`src/rtl/alu_seq.sv`:
```
// rtl/alu_seq.sv - WIDTH-bit multi-cycle ALU with registered result/flags and start/busy/done handshake
//
// Ports:
//   clk        : clock, rising edge
//   reset      : asynchronous active-high reset
//   start      : operation request, honoured only while busy=0
//   A, B       : operands (B[$clog2(WIDTH)-1:0] is the shift amount for SHL/ASR)
//   ALUcontrol : 000 ADD, 001 SUB, 010 AND, 011 OR, 100 XOR, 101 MUL, 110 SHL, 111 ASR
//   Risultato  : registered result
//   ALUflags   : registered flags {V, C, Z, N}
//   busy       : multi-cycle operation in progress
//   done       : one-cycle pulse when Risultato/ALUflags are updated
module alu_seq #(
  parameter int WIDTH = 8
) (
  input  logic             clk,
  input  logic             reset,
  input  logic             start,
  input  logic [WIDTH-1:0] A,
  input  logic [WIDTH-1:0] B,
  input  logic [2:0]       ALUcontrol,
  output logic [WIDTH-1:0] Risultato,
  output logic [3:0]       ALUflags,
  output logic             busy,
  output logic             done
);

  localparam int SW = $clog2(WIDTH);
  localparam int CW = SW + 1;

  localparam logic [2:0] OP_ADD = 3'b000;
  localparam logic [2:0] OP_SUB = 3'b001;
  localparam logic [2:0] OP_AND = 3'b010;
  localparam logic [2:0] OP_OR  = 3'b011;
  localparam logic [2:0] OP_XOR = 3'b100;
  localparam logic [2:0] OP_MUL = 3'b101;
  localparam logic [2:0] OP_SHL = 3'b110;

  typedef enum logic {IDLE, RUN} state_t;
  state_t state, state_nxt;

  logic [2:0]         op_q;
  logic [2*WIDTH-1:0] acc, mcand;
  logic [WIDTH-1:0]   mplier;
  logic [WIDTH-1:0]   sh;
  logic               sh_c;
  logic [CW-1:0]      cnt;

  logic [SW-1:0]      shamt;
  logic               is_multi;
  logic               accept;
  logic               last;

  assign shamt    = B[SW-1:0];
  assign is_multi = (ALUcontrol == OP_MUL) || (ALUcontrol[2:1] == 2'b11 && shamt != '0);
  assign accept   = start && (state == IDLE);
  assign last     = (state == RUN) && (cnt == CW'(1));
  assign busy     = (state == RUN);

  // Single-cycle result path (also covers SHL/ASR by zero: result is A, C=0)
  logic [WIDTH:0]   sum, diff;
  logic [WIDTH-1:0] r1;
  logic             c1, v1;

  always_comb begin
    sum  = {1'b0, A} + {1'b0, B};
    diff = {1'b0, A} - {1'b0, B};
    r1   = A;
    c1   = 1'b0;
    v1   = 1'b0;
    case (ALUcontrol)
      OP_ADD: begin
        r1 = sum[WIDTH-1:0];
        c1 = sum[WIDTH];
        v1 = (A[WIDTH-1] == B[WIDTH-1]) && (r1[WIDTH-1] != A[WIDTH-1]);
      end
      OP_SUB: begin
        r1 = diff[WIDTH-1:0];
        c1 = diff[WIDTH];  // borrow: A < B unsigned
        v1 = (A[WIDTH-1] != B[WIDTH-1]) && (r1[WIDTH-1] != A[WIDTH-1]);
      end
      OP_AND:  r1 = A & B;
      OP_OR:   r1 = A | B;
      OP_XOR:  r1 = A ^ B;
      default: r1 = A;
    endcase
  end

  // One iteration of the multi-cycle ops; on the last edge the iterated value is the final one
  logic [2*WIDTH-1:0] acc_n;
  logic [WIDTH-1:0]   sh_n;
  logic               sh_c_n;
  logic [WIDTH-1:0]   rf;
  logic               cf;

  always_comb begin
    acc_n = mplier[0] ? (acc + mcand) : acc;
    if (op_q == OP_SHL) begin
      sh_n   = {sh[WIDTH-2:0], 1'b0};
      sh_c_n = sh[WIDTH-1];
    end else begin
      sh_n   = {sh[WIDTH-1], sh[WIDTH-1:1]};
      sh_c_n = sh[0];
    end
    if (op_q == OP_MUL) begin
      rf = acc_n[WIDTH-1:0];
      cf = |acc_n[2*WIDTH-1:WIDTH];
    end else begin
      rf = sh_n;
      cf = sh_c_n;
    end
  end

  always_ff @(posedge clk or posedge reset) begin
    if (reset) state <= IDLE;
    else       state <= state_nxt;
  end

  always_comb begin
    state_nxt = state;
    case (state)
      IDLE:    if (start && is_multi) state_nxt = RUN;
      RUN:     if (cnt == CW'(1)) state_nxt = IDLE;
      default: state_nxt = IDLE;
    endcase
  end

  always_ff @(posedge clk or posedge reset) begin
    if (reset) begin
      Risultato <= '0;
      ALUflags  <= '0;
      done      <= 1'b0;
      op_q      <= '0;
      acc       <= '0;
      mcand     <= '0;
      mplier    <= '0;
      sh        <= '0;
      sh_c      <= 1'b0;
      cnt       <= '0;
    end else begin
      done <= 1'b0;
      if (accept) begin
        op_q <= ALUcontrol;
        if (is_multi) begin
          acc    <= '0;
          mcand  <= {{WIDTH{1'b0}}, A};
          mplier <= B;
          sh     <= A;
          sh_c   <= 1'b0;
          cnt    <= (ALUcontrol == OP_MUL) ? CW'(WIDTH) : {1'b0, shamt};
        end else begin
          Risultato <= r1;
          ALUflags  <= {v1, c1, (r1 == '0), r1[WIDTH-1]};
          done      <= 1'b1;
        end
      end else if (state == RUN) begin
        acc    <= acc_n;
        mcand  <= {mcand[2*WIDTH-2:0], 1'b0};
        mplier <= {1'b0, mplier[WIDTH-1:1]};
        sh     <= sh_n;
        sh_c   <= sh_c_n;
        cnt    <= cnt - CW'(1);
        if (last) begin
          Risultato <= rf;
          ALUflags  <= {1'b0, cf, (rf == '0), rf[WIDTH-1]};
          done      <= 1'b1;
        end
      end
    end
  end

endmodule

```
`config.mk`:
```
export PLATFORM = asap7
export DESIGN_NAME = alu_seq
export DESIGN_NICKNAME = d
export VERILOG_FILES = /design/src/rtl/alu_seq.sv
export SDC_FILE = /design/constraint.sdc
export NUM_CORES = 1
export LEC_CHECK = 0
export BUFFER_PORTS_ARGS = -buffer_cell BUFx2_ASAP7_75t_R
export CORE_MARGIN = 1
export CORE_UTILIZATION = 45
export CORNER = TC
export DETAILED_ROUTE_END_ITERATION = 6
export GPL_ROUTABILITY_DRIVEN = 0
export PLACE_DENSITY = 0.62
export SETUP_SLACK_MARGIN = 40.0
export SYNTH_ARGS = -nofsm -noshare
export SYNTH_HDL_FRONTEND = slang
export SYNTH_SLANG_ARGS = --single-unit
```
`constraint.sdc`:
```
# times in ps, capacitances in fF
create_clock -name clk -period 750 [get_ports clk]
set_input_delay 75 -clock clk [delete_from_list [all_inputs] [get_ports clk]]
set_output_delay 75 -clock clk [all_outputs]
set_load 2 [all_outputs]
```
### Word level (Yosys, flattened, before mapping)

Index checks and enable logic that the tools add are counted.
W data, S select, Z words.

| storage, ports and cells | value |
|---|---|
| flip-flop bits (word level) | 69 |
| bits in latches | 0 |
| memory bits (writable) | 0 |
| memory bits (read-only) | 0 |
| input bits | 22 |
| output and inout bits | 14 |
| logic and storage cells | 88 |
| memories | 0 |

| operators by class | value |
|---|---|
| add/sub/neg operators | 4 |
| multiply operators | 0 |
| divide/modulo/power cells | 0 |
| $lt $le $gt $ge | 0 |
| equal/unequal tests | 15 |
| shifts and indexed selects | 0 |
| mux-type cells | 39 |
| bitwise operators | 4 |
| reductions and logical operators | 16 |

Operator list:

| kind | number |
|---|---|
| $mux W16 | 7 |
| $mux W8 | 12 |
| $pmux W8 S5 | 1 |
| $mux W4 | 8 |
| $add A16 B16 Y16 | 1 |
| $logic_not A8 Y1 | 2 |
| $eq A3 B3 Y1 const B | 4 |
| $add A8 B8 Y9 | 1 |
| $sub A8 B8 Y9 | 1 |
| $and A8 B8 Y8 | 1 |
| $mux W1 | 8 |
| $or A8 B8 Y8 | 1 |
| $reduce_or A8 Y1 | 1 |
| $xor A8 B8 Y8 | 1 |
| $eq A3 B2 Y1 const B | 2 |
| $logic_and A1 B1 Y1 | 6 |
| $pmux W1 S2 | 3 |
| $eq A4 B1 Y1 const B | 1 |
| $ne A2 B2 Y1 const B | 2 |
| $reduce_bool A2 Y1 | 2 |
| $sub A4 B1 Y4 const B | 1 |
| $eq A3 B1 Y1 const B | 1 |
| $logic_not A3 Y1 | 1 |
| $ne A1 B1 Y1 | 3 |
| other kinds (7) | 7 |

### Depth between registers and ports, before layout

Gate-level depths: netlist (run 1).

| logic depth | value |
|---|---|
| word-level depth | 7 |
| gate-level depth with buffers | 13 |
| depth with buffers taken out | 12 |

### Least setup slack after synthesis (run 1)

No wires, ideal clock.

| path | value |
|---|---|
| path type | register to register |
| start point | reg mcand[1] |
| end point | reg ALUflags[2] |
| library setup time | 8.7 ps |
| arrival | 414.2 ps |
| data required time | 741.3 ps |
| slack | 327.1 ps |
| stages on the path, launching flop included | 12 |
| path buffers | 0 |
| clock period less this slack | 422.9 ps |
| cells stage by stage | DFFASRHQNx1 > INVx1 > FAx1 > MAJx2 > OA221x2 > OR3x1 > OAI21x1 > XOR2x2 > OR3x1 > AO221x1 > OR5x1 > AO221x1 |

| between the ends | value |
|---|---|
| longest elaborated chain between the ends | 7 |

RTL lines:

| element | line | text |
|---|---|---|
| from (decl) | 43 | `logic [2*WIDTH-1:0] acc, mcand;` |
| from (signal assigned) | 146 | `mcand <= {{WIDTH{1'b0}}, A};` |
| from (signal assigned) | 158 | `mcand <= {mcand[2*WIDTH-2:0], 1'b0};` |
| $add A16 B16 Y16 | 97 | `acc_n = mplier[0] ? (acc + mcand) : acc;` |
| $mux W16 | 97 |  |
| $reduce_or A8 Y1 | 107 | `cf = \|acc_n[2*WIDTH-1:WIDTH];` |
| $mux W1 | 105 | `if (op_q == OP_MUL) begin` |
| $mux W4 | 163 | `if (last) begin` |
| $mux W4 | 156 | `end else if (state == RUN) begin` |
| $mux W4 | 142 | `if (accept) begin` |
| to (signal assigned) | 153 | `ALUflags <= {v1, c1, (r1 == '0), r1[WIDTH-1]};` |
| to (signal assigned) | 165 | `ALUflags <= {1'b0, cf, (rf == '0), rf[WIDTH-1]};` |
| to (decl) | 23 | `output logic [3:0] ALUflags,` |

Every way passes these cells. The select of a mux whose other input is x is not followed.
A chain may end at the register's enable or synchronous reset.

### Worst setup path in the final report (run 1)

| path | value |
|---|---|
| start point | reg mplier[0] |
| end point | reg ALUflags[2] |

| between the ends | value |
|---|---|
| longest elaborated chain between the ends | 6 |

RTL lines:

| element | line | text |
|---|---|---|
| from (decl) | 44 | `logic [WIDTH-1:0] mplier;` |
| from (signal assigned) | 159 | `mplier <= {1'b0, mplier[WIDTH-1:1]};` |
| $mux W16 | 97 |  |
| $reduce_or A8 Y1 | 107 |  |
| $mux W1 | 105 |  |
| $mux W4 | 163 |  |
| $mux W4 | 156 |  |
| $mux W4 | 142 |  |

Every way passes these cells. The select of a mux whose other input is x is not followed.

==> results.txt, run 1 <==
Final TNS setup: 0 ps
P&R area growth vs syn: 5.31%
Worst r2r dst: ALUflags[2]
Reg2reg start: mplier[0]
Post-route ant nets: 0
Yosys warns: 1
Post-synthesis cell area: 96.3 um^2
Die X: 16.6 um
Share of cells above drive strength 1: 30.0%
Non-Filler Instances: 914
CTS tree: done
Io pins: 36
Finished Cell Area: 101 um^2
Pwr Density: 9510 nW/um^2
CP Cell Sequence: INVx1, OA211x2, AO221x1, AO211x2, XOR2x2, NAND2x1, OR5x1, AO221x1
Initial DRC Count: 269
Drt pass-1 iters: 4
Chip height: 16.6 um
Worst Hold Path EP: mcand[0]
Worst reg2reg setup slack: 229 ps
WS Path Type: register to register
DP Area: 99.7 um^2
Clock transition at path regs: 23 ps
ANT cells: 0
Clk root buf: BUFx4
Number of global-route vias before repair: 6592
Final Hold Slack: 49.3 ps
Total gr overflow: 0
CP peak stage delay: 136 ps
Routed Wire Length: 2.32 mm
Leak Pwr: 65.4 nW
Global-route wire length before repair: 3.57 mm
Slowest cell on crit path: DFFASRHQNx1
Most common cell after layout, fill and taps aside: INVx1
Initial cell density of the core: 46.2%
Tightest Pin Transition: 238 ps
Worst skew pair latency: 63 ps
WP data arrival: 578 ps
Async S/R FF share, synth: 100%
# rows: 53
Max Cap Viol: 0
Core area: 209 um^2
CP required: 808 ps
Worst hold-check path type: primary input to register
DRC viols: 0
H-tree depth: 3
Pin count of the biggest net entering global routing: 69
HP Start: A[0]
Critical path buffers and inverters: 1
Register area share after synthesis: 26.8%
Worst Hold Depth: 2
Total GRT Usage: 9.97%
Period utilisation layout: 69.4%
Die Area: 277 um^2
Post-Synthesis Cells: 754
Main synth FF type: DFFASRHQNx1
Fin. max-slew vios: 0
Critical path launch point: mplier[0]
Startpoint Class: register
RSZ-0062 raised after global routing: false
Worst R2R Path Depth: 8
Commonest non-fill, non-tap cells in the layout: INVx1 (74), DFFASRHQNx1 (68), TIEHIx1 (68)
Synth cell types: 43
Layout fillers: 1096
CP top delay family: compound AO/OA/AOI/OAI gates
DPL Wire Length: 1.71 mm
DP Cell Count: 898
Setup Viol. Count Final: 0
Hold-fix buffers, CTS: 0
Count of state elements after synthesis: 68
Min Tclk post-route: 521 ps
Syn_area_per_cell: 0.128 um^2
Wire per inst: 2.54 um
Skew final: 4.20 ps
PostCTS Resize Cnt: 0
CP endpoint kind: register
Vias: 7511
Worst-path fanout max: 21
Max Clk Rate: 1920 MHz
Status: finished clean
Count of final hold-check violations: 0
Footprint of the multi-input gates: 61.7 um^2
Cell mode on critical path: AO221x1
Clk sinks: 68
Max VDD drop: 0.00274 V
Fin nets: 828
Port buffer count: 35
Worst relative slew slack: 25.5%
Via density per instance: 8.22
Register area: 25.8 um^2
Setup repair bufs after CTS: 0
Overall Power: 0.965 mW
Longest Clk Path Bufs: 2
CTS Buf Count: 9
-- cells by family (layout without fill, tap and decap cells) --
group,count (synthesis),in the layout,share of synthesized area [%]
fa+ha+maj,20,20,2.95
simple gates,222,222,21.2
xor+xnor,44,44,7.42
other cells,1,68,0.0454
compound gates,257,257,32.5
flops,68,68,26.8
buf+inv,142,129,9.11
-- area by class of cell --
cell class / instances / area share, %
multi-input cells: 543 / 60.8
flip-flops and latches: 68 / 25.4
inverters: 75 / 3.25
well taps: 106 / 3.05
tie cells: 68 / 2.93
repair buffers: 38 / 2.77
clock buffers: 13 / 1.52
clock inverters: 3 / 0.216
-- Yosys cell counts (all sizes together) (12+ instances only) --
| library cell | n | share of area (%) |
|---|---|---|
| AOI21 | 27 | 3.3 |
| OR3 | 35 | 3.2 |
| AO32 | 12 | 1.5 |
| AND2 | 32 | 2.9 |
| XNOR2 | 28 | 4.8 |
| XOR2 | 16 | 2.7 |
| NOR2 | 29 | 2.6 |
| INV | 75 | 3.4 |
| OAI21 | 31 | 3.8 |
| AND3 | 28 | 2.5 |
| OA21 | 33 | 3.5 |
| OR2 | 15 | 1.4 |
| AND4 | 12 | 1.3 |
| NAND2 | 46 | 4.2 |
| AO221 | 24 | 3.6 |
| MAJ | 17 | 2.3 |
| DFFASRHQN | 68 | 27 |
| BUF | 67 | 5.7 |
| AO21 | 53 | 4.8 |
| OA211 | 27 | 3.3 |
| OR4 | 13 | 1.4 |
-- sequential cells by signal, summed over array words and instances (netlist names) --
| register | flops |
|---|---|
| acc | 16 |
| busy | 1 |
| ALUflags | 4 |
| mplier | 8 |
| mcand | 16 |
| sh | 8 |
| op_q | 3 |
| done | 1 |
| cnt | 4 |
| Risultato | 7 |
-- power by group --
group	internal, mW	switching [mW]	leakage, nW	total [mW]
Combinational	0.304	0.312	51.6	0.616
Clock	0.0388	0.0401	2.16	0.0789
Sequential	0.181	0.0888	11.6	0.270
Total	0.523	0.441	65.4	0.965
-- metrics by stage --
| step | utilization [%] | setup slack, ps |
|---|---|---|
| 2_1_floorplan | - | 327 |
| 3_3_place_gp | 47.8 | 254 |
| 3_5_place_dp | 47.8 | 248 |
| 4_1_cts | 48.6 | 242 |
| 5_1_grt | 48.6 | 219 |
| 6_report | 48.6 | 229 |
-- worst max path at each step --
stage,to,slack [ps],cells after the start
after floorplan,ALUflags[2],327,11
after global placement,ALUflags[2],254,8
after detailed placement,ALUflags[2],248,8
after CTS,ALUflags[2],242,8
after global routing,ALUflags[2],219,8
final,ALUflags[2],229,8
-- worst register-to-register path, delay by kind of cell, from the launching register on --
family	cells	stage delay, ps
AOI/OAI and AO/OA	4	165
xor gates and xnor gates	1	36
buffers and inverters	1	120
DFF	1	136
and+or+nand+nor	2	57
-- layer usage --
metal	up-vias	GRT usage [%]	wire length, um
M7	-	0	0
M6	0	0	0
M5	0	1.97	55
M4	58	1.63	175
M3	439	21.9	1250
M2	4299	22.5	841
M1	2715	-	-
(Power assumes the default switching activity.)
==> run 2, diff against run 1 <==
Settings changed: ABC_AREA from default to 1, PLACE_DENSITY 0.62 to 0.64.
Clock period 750 ps to 450 ps, I/O delays scaled along.
==> results.txt, run 2 <==
Pin count of the biggest net entering global routing: 69 (unchanged)
Initial cell density of the core: 45.7% (-0.50 points)
Global-route wire length before repair: 3.24 mm (-9.2%)
Vias: 7030 (-6.4%)
CP peak stage delay: 78 ps (-58 ps)
Largest regs: acc x16, mcand x16
Max Clk Rate: 2650 MHz (+38%)
H-tree depth: 3 (unchanged)
Longest Clk Path Bufs: 2 (unchanged)
Synth area leaders: DFFASRHQNx1 (26%), NOR2x1 (8.6%), NAND2x1 (7.9%)
DP Cell Count: 996 (+11%)
Number of global-route vias before repair: 6390 (-3.1%)
Hold-fix buffers, CTS: 0 (unchanged)
Total GRT Usage: 8.99% (-0.98 points)
Final TNS setup: 0 ps (unchanged)
Post-synth top area share: 26.5% (-0.30 points)
Skew final: 5.56 ps (+1.36 ps)
Setup repair bufs after CTS: 0 (unchanged)
Reg2reg start: mcand[1]
Port buffer count: 35 (unchanged)
Pwr Density: 14700 nW/um^2 (+55%)
Yosys warns: 1 (unchanged)
CP endpoint kind: register
Syn_area_per_cell: 0.121 um^2 (-5.6%)
Setup Viol. Count Final: 0 (unchanged)
Worst skew pair latency: 66 ps (+3 ps)
Period utilisation layout: 83.9% (+14 points)
Die Area: 279 um^2 (+1.0%)
ANT cells: 0 (unchanged)
Count of final hold-check violations: 0 (unchanged)
Commonest non-fill, non-tap cells in the layout: INVx1 (124), NOR2x1 (96), NAND2x1 (88)
Slowest cell on crit path: DFFASRHQNx1
Drt pass-1 iters: 4 (unchanged)
DRC viols: 0 (unchanged)
Worst relative slew slack: 29.2% (+3.7 points)
Main synth FF type: DFFASRHQNx1
PostCTS Resize Cnt: 0 (unchanged)
WS Path Type: register to register
Die X: 16.7 um (+0.51%)
Layout fillers: 1232 (+12%)
DPL Wire Length: 1.61 mm (-5.7%)
Worst-path fanout max: 4 (-81%)
Post-route ant nets: 0 (unchanged)
Worst hold-check path type: primary input to register
Clk root buf: BUFx4
CP required: 499 ps (-309 ps)
Status: finished clean
Initial DRC Count: 173 (-36%)
Clock transition at path regs: 24 ps (+2 ps)
# rows: 54 (+1.9%)
Synth cell types: 41 (-4.7%)
Io pins: 36 (unchanged)
Max Cap Viol: 0 (unchanged)
Commonest cells in the netlist: INVx1 (125), NOR2x1 (96), NAND2x1 (88), AO21x1 (68), DFFASRHQNx1 (68)
CP Cell Sequence: INVx1, FAx1, NOR2x1, AO21x1, NOR2x1, AOI21x1, NOR2x1, NAND2x1, AOI21x1, NAND2x1, NOR3x1, AOI21x1, AOI21x1
Core area: 213 um^2 (+2.3%)
Min Tclk post-route: 377 ps (-143 ps)
Startpoint Class: register
Max VDD drop: 0.00616 V (+120%)
Post-Synthesis Cells: 808 (+7.2%)
Routed Wire Length: 2.02 mm (-13%)
Fin. max-slew vios: 0 (unchanged)
CTS tree: done
CTS Buf Count: 9 (unchanged)
Clk sinks: 68 (unchanged)
Count of state elements after synthesis: 68 (unchanged)
Cell mode on critical path: AOI21x1
Post-synthesis cell area: 97.4 um^2 (+1.2%)
HP Start: A[0]
Fin nets: 924 (+12%)
Share of cells above drive strength 1: 22.7% (-7.3 points)
Most common cell in the synthesized netlist: INVx1
Synth area leader: DFFASRHQNx1
P&R area growth vs syn: 7.77%
Most common cell after layout, fill and taps aside: INVx1
Non-Filler Instances: 1012 (+11%)
Total gr overflow: 0 (unchanged)
Via density per instance: 6.95 (-15%)
Wire per inst: 2.00 um (-21%)
Critical path launch point: mcand[1]
Chip height: 16.7 um (+0.51%)
Register area share after synthesis: 26.5% (-0.30 points)
RSZ-0062 raised after global routing: false
Async S/R FF share, synth: 100% (unchanged)
WP data arrival: 427 ps (-152 ps)
Leak Pwr: 68.3 nW (+4.5%)
Tightest Pin Transition: 226 ps (-11.8 ps)
==> run 2: cell count changes after synthesis, moves of 17 or more <==
cell	before	now
NAND2x1	46	88
OA211x2	27	3
BUFx2	53	10
OR3x1	35	2
INVx1	75	125
AO221x1	24	7
AOI21x1	27	60
AO22x2	0	20
NOR2x1	29	96
OAI21x1	31	55
==> run 2: cells by family (layout without fill, tap and decap cells) <==
kind of cell / Yosys count / in the layout / share of synthesized area [%]
and+or+nand+nor: 272 / 272 / 26.8
AOI/OAI and AO/OA: 254 / 254 / 29.3
DFF: 68 / 68 / 26.5
xor gates and xnor gates: 39 / 39 / 6.47
adders and majority gates: 6 / 6 / 1.03
buffers and inverters: 168 / 197 / 9.88
other: 1 / 68 / 0.0449
==> run 2: worst paths after layout <==
check	end	slack, ps	cells past startpoint
min in group asynchronous	mcand[14]	37	3
max in group asynchronous	sh[6]	360	3
setup / recovery	ALUflags[1]	73	13
hold / removal	mcand[0]	9	2
setup reg to reg	ALUflags[1]	73	13
hold reg to reg	mcand[15]	59	1
==> run 2: power breakdown <==
group	internal (mW)	switching, mW
combinational	0.445	0.598
clock	0.0442	0.0750
sequential	0.283	0.0987
total	0.772	0.772
==> run 2: metrics by stage <==
stage / hold WS, ps / setup WS (ps) / utilization (%) / power (mW) / cell area [um^2]
after floorplan: 53.4 / 101 / - / 1.34 / 100
after global placement: 60.1 / 74.0 / 48.5 / 1.43 / 103
after detailed placement: 60.6 / 67.6 / 48.5 / 1.43 / 103
after CTS: 6.34 / 71.4 / 49.2 / 1.55 / 105
after global routing: 6.20 / 52.4 / 49.2 / 1.61 / 105
final: 9.35 / 72.6 / 49.2 / 1.54 / 105
==> run 2: final cells by class <==
class                   count  area [um^2]  share of cell area, %
flip-flops and latches     68         25.8                   24.6
multi-input cells         571         62.0                   59.0
clock buffers               9        0.919                  0.875
repair buffers             44         3.34                   3.18
clock inverters             7        0.627                  0.597
tie cells                  68         2.97                   2.83
well taps                 108         3.15                   3.00
inverters                 137         6.23                   5.93
==> run 2: critical path, delay by kind of cell, from the launching register on <==
family / cells / cell delay [ps]
AND/OR/NAND/NOR: 6 / 87
AO/OA/AOI/OAI: 5 / 85
flip-flops: 1 / 78
adder cells (fa/ha/maj): 1 / 78
buffers and inverters: 1 / 33
==> run 2: routing by layer <==
layer  vias to the layer above  routed length, um  track usage, %
M7                           -                  0               0
M6                           0                  0               0
M5                           0                 34            1.78
M4                          36                143            1.83
M3                         299                992            17.8
M2                        3972                851            22.3
M1                        2723                  -               -
==> run 3, diff against run 2 <==
Settings changed: ABC_AREA 1 to 0.
Clock period 450 ps to 335 ps, I/O delays scaled along.
==> results.txt, run 3 (synthesized netlist as in run 1, its figures left out) <==
Status: finished with violations
Failing checks: negative setup slack
Commonest non-fill, non-tap cells in the layout: BUFx3 (150), DFFASRHQNx1 (68), TIEHIx1 (68), INVx1 (68), AO21x1 (52)
DP Cell Count: 1052 (+5.6%)
Sw Share: 42.7% (-7.3 points)
Chip height: 16.6 um (-0.50%)
Startpoint Class: register
Register area: 25.8 um^2 (unchanged)
Vias: 8290 (+18%)
Io pins: 36 (unchanged)
CP endpoint kind: register
Wire per inst: 2.32 um (+16%)
Worst R2R Path Depth: 11 (-2)
Worst relative slew slack: 53.1% (+24 points)
P&R area growth vs syn: 21.3%
Drt pass-1 iters: 4 (unchanged)
H-tree depth: 3 (unchanged)
ANT cells: 0 (unchanged)
CTS tree: done
Period utilisation layout: 122% (+39 points)
Total gr overflow: 0 (unchanged)
# rows: 53 (-1.9%)
Worst hold-check path type: primary input to register
CP required: 396 ps (-103 ps)
RSZ-0062 raised after global routing: true
DPL Wire Length: 1.92 mm (+19%)
Layout fillers: 1100 (-11%)
Worst skew pair latency: 64 ps (-2 ps)
Clock transition at path regs: 28 ps (+3 ps)
Max Cap Viol: 0 (unchanged)
Die X: 16.6 um (-0.50%)
Skew final: 4.55 ps (-1.01 ps)
Final worst setup slack: -75.1 ps (-148 ps)
Internal: 1.48 mW (+91%)
Clock network power share: 7.3% (-0.4 points)
Setup Viol. Count Final: 16 (+16)
Routed Wire Length: 2.49 mm (+23%)
Fin. max-slew vios: 0 (unchanged)
Share of cells above drive strength 1: 42.9% (+20 points)
Fin nets: 988 (+6.9%)
Initial DRC Count: 282 (+63%)
CTS Buf Count: 9 (unchanged)
Number of global-route vias before repair: 7357 (+15%)
Wl on M2: 921 um (+8.2%)
Core area: 209 um^2 (-2.2%)
Longest Clk Path Bufs: 2 (unchanged)
Largest regs: acc x16, mcand x16
Pin count of the biggest net entering global routing: 39 (-43%)
Clk root buf: BUFx4
Psw: 1.10 mW (+42%)
Max VDD drop: 0.00648 V (+5.2%)
Tightest Pin Transition: 150 ps (-76.3 ps)
Non-Filler Instances: 1074 (+6.1%)
Post-layout util: 56.0% (+6.8 points)
Worst-path fanout max: 3 (-1)
Count of final hold-check violations: 0 (unchanged)
Initial cell density of the core: 46.2% (+0.50 points)
Leak Pwr: 86.5 nW (+27%)
Overall Power: 2.58 mW (+67%)
Footprint of the multi-input gates: 62.0 um^2 (unchanged)
M3 wire length: 1.21 mm (+22%)
Post-route ant nets: 0 (unchanged)
Pwr Density: 22100 nW/um^2 (+50%)
Clk sinks: 68 (unchanged)
Max Clk Rate: 2440 MHz (-8.0%)
WP data arrival: 471 ps (+45 ps)
Total GRT Usage: 10.7% (+1.7 points)
Worst Hold Depth: 3 (+1)
Via density per instance: 7.72 (+11%)
Most common cell after layout, fill and taps aside: BUFx3
M4 Wirelength: 316 um (+120%)
Die Area: 277 um^2 (-1.0%)
Port buffer count: 35 (unchanged)
DRC viols: 0 (unchanged)
Global-route wire length before repair: 3.83 mm (+18%)
Min Tclk post-route: 410 ps (+32.7 ps)
Comb pwr share: 72.8% (+5.2 points)
WS Path Type: register to register
Seq pwr share: 19.9% (-4.8 points)
## run 3: metal layers
| layer | global-route usage (%) | vias up |
|---|---|---|
| M1 | - | 3033 |
| M2 | 25.9 | 4558 |
| M3 | 21.3 | 647 |
| M4 | 2.95 | 50 |
| M5 | 1.70 | 2 |
| M6 | 0 | 0 |
| M7 | 0 | - |
## run 3: area by class of cell
cell class	count	share of cell area [%]
multi-input combinational	543	53.1
tie	68	2.55
tap	106	2.65
sequential	68	22.1
inverter	75	2.91
clock buffer	11	1.14
clock inverter	5	0.599
timing repair buffer	198	15.0
## run 3: through the flow
stage	cell area, um^2	TNS, ps	worst slack, ps	hold WS [ps]
after CTS	116	-540	-74.7	14.1
after detailed placement	114	-552	-70.5	58.1
final	117	-507	-75.1	17.2
after global placement	114	-491	-66.0	56.9
after global routing	117	-628	-84.8	12.5
after floorplan	99.6	-238	-73.1	55.1
## run 3: worst max-delay path: stages, from the launching register on
cell and delay, ps:
DFFASRHQNx1 67, NOR2x1 22, FAx1 31, MAJx2 38, OA221x2 32, OR3x1 33, OAI21x1 22, XOR2x2 33
OR3x1 29, AO221x1 30, OR5x1 37, AO221x1 29
## run 3: worst paths after layout
kind / start / end / slack, ps
min reg2reg: mplier[3] / mplier[3] / 57
min in group asynchronous: reset / mplier[1] / 18
min: B[7] / mplier[7] / 17
max in group asynchronous: reset / Risultato[6] / 215
max: mcand[0] / ALUflags[2] / -75
max reg2reg: mcand[0] / ALUflags[2] / -75
## run 3: repair_timing
item / in CTS / in global routing
endpoints found under the setup margin: 24 / 26
setup buffers: 4 / 0
pin swaps: 13 / 9
cloned: 0 / 1
hold endpoints to repair: 3 / 0
hold buffers: 1 / 0
resized for setup: 2 / 10
## run 3: power by group through the flow
stage | Sequential, mW | Clock (mW) | Combinational, mW
final | 0.514 | 0.187 | 1.88
after floorplan | 0.497 | 0 | 1.37
after detailed placement | 0.522 | 0 | 1.83
after global routing | 0.522 | 0.195 | 1.95
after CTS | 0.513 | 0.188 | 1.85
after global placement | 0.520 | 0 | 1.81
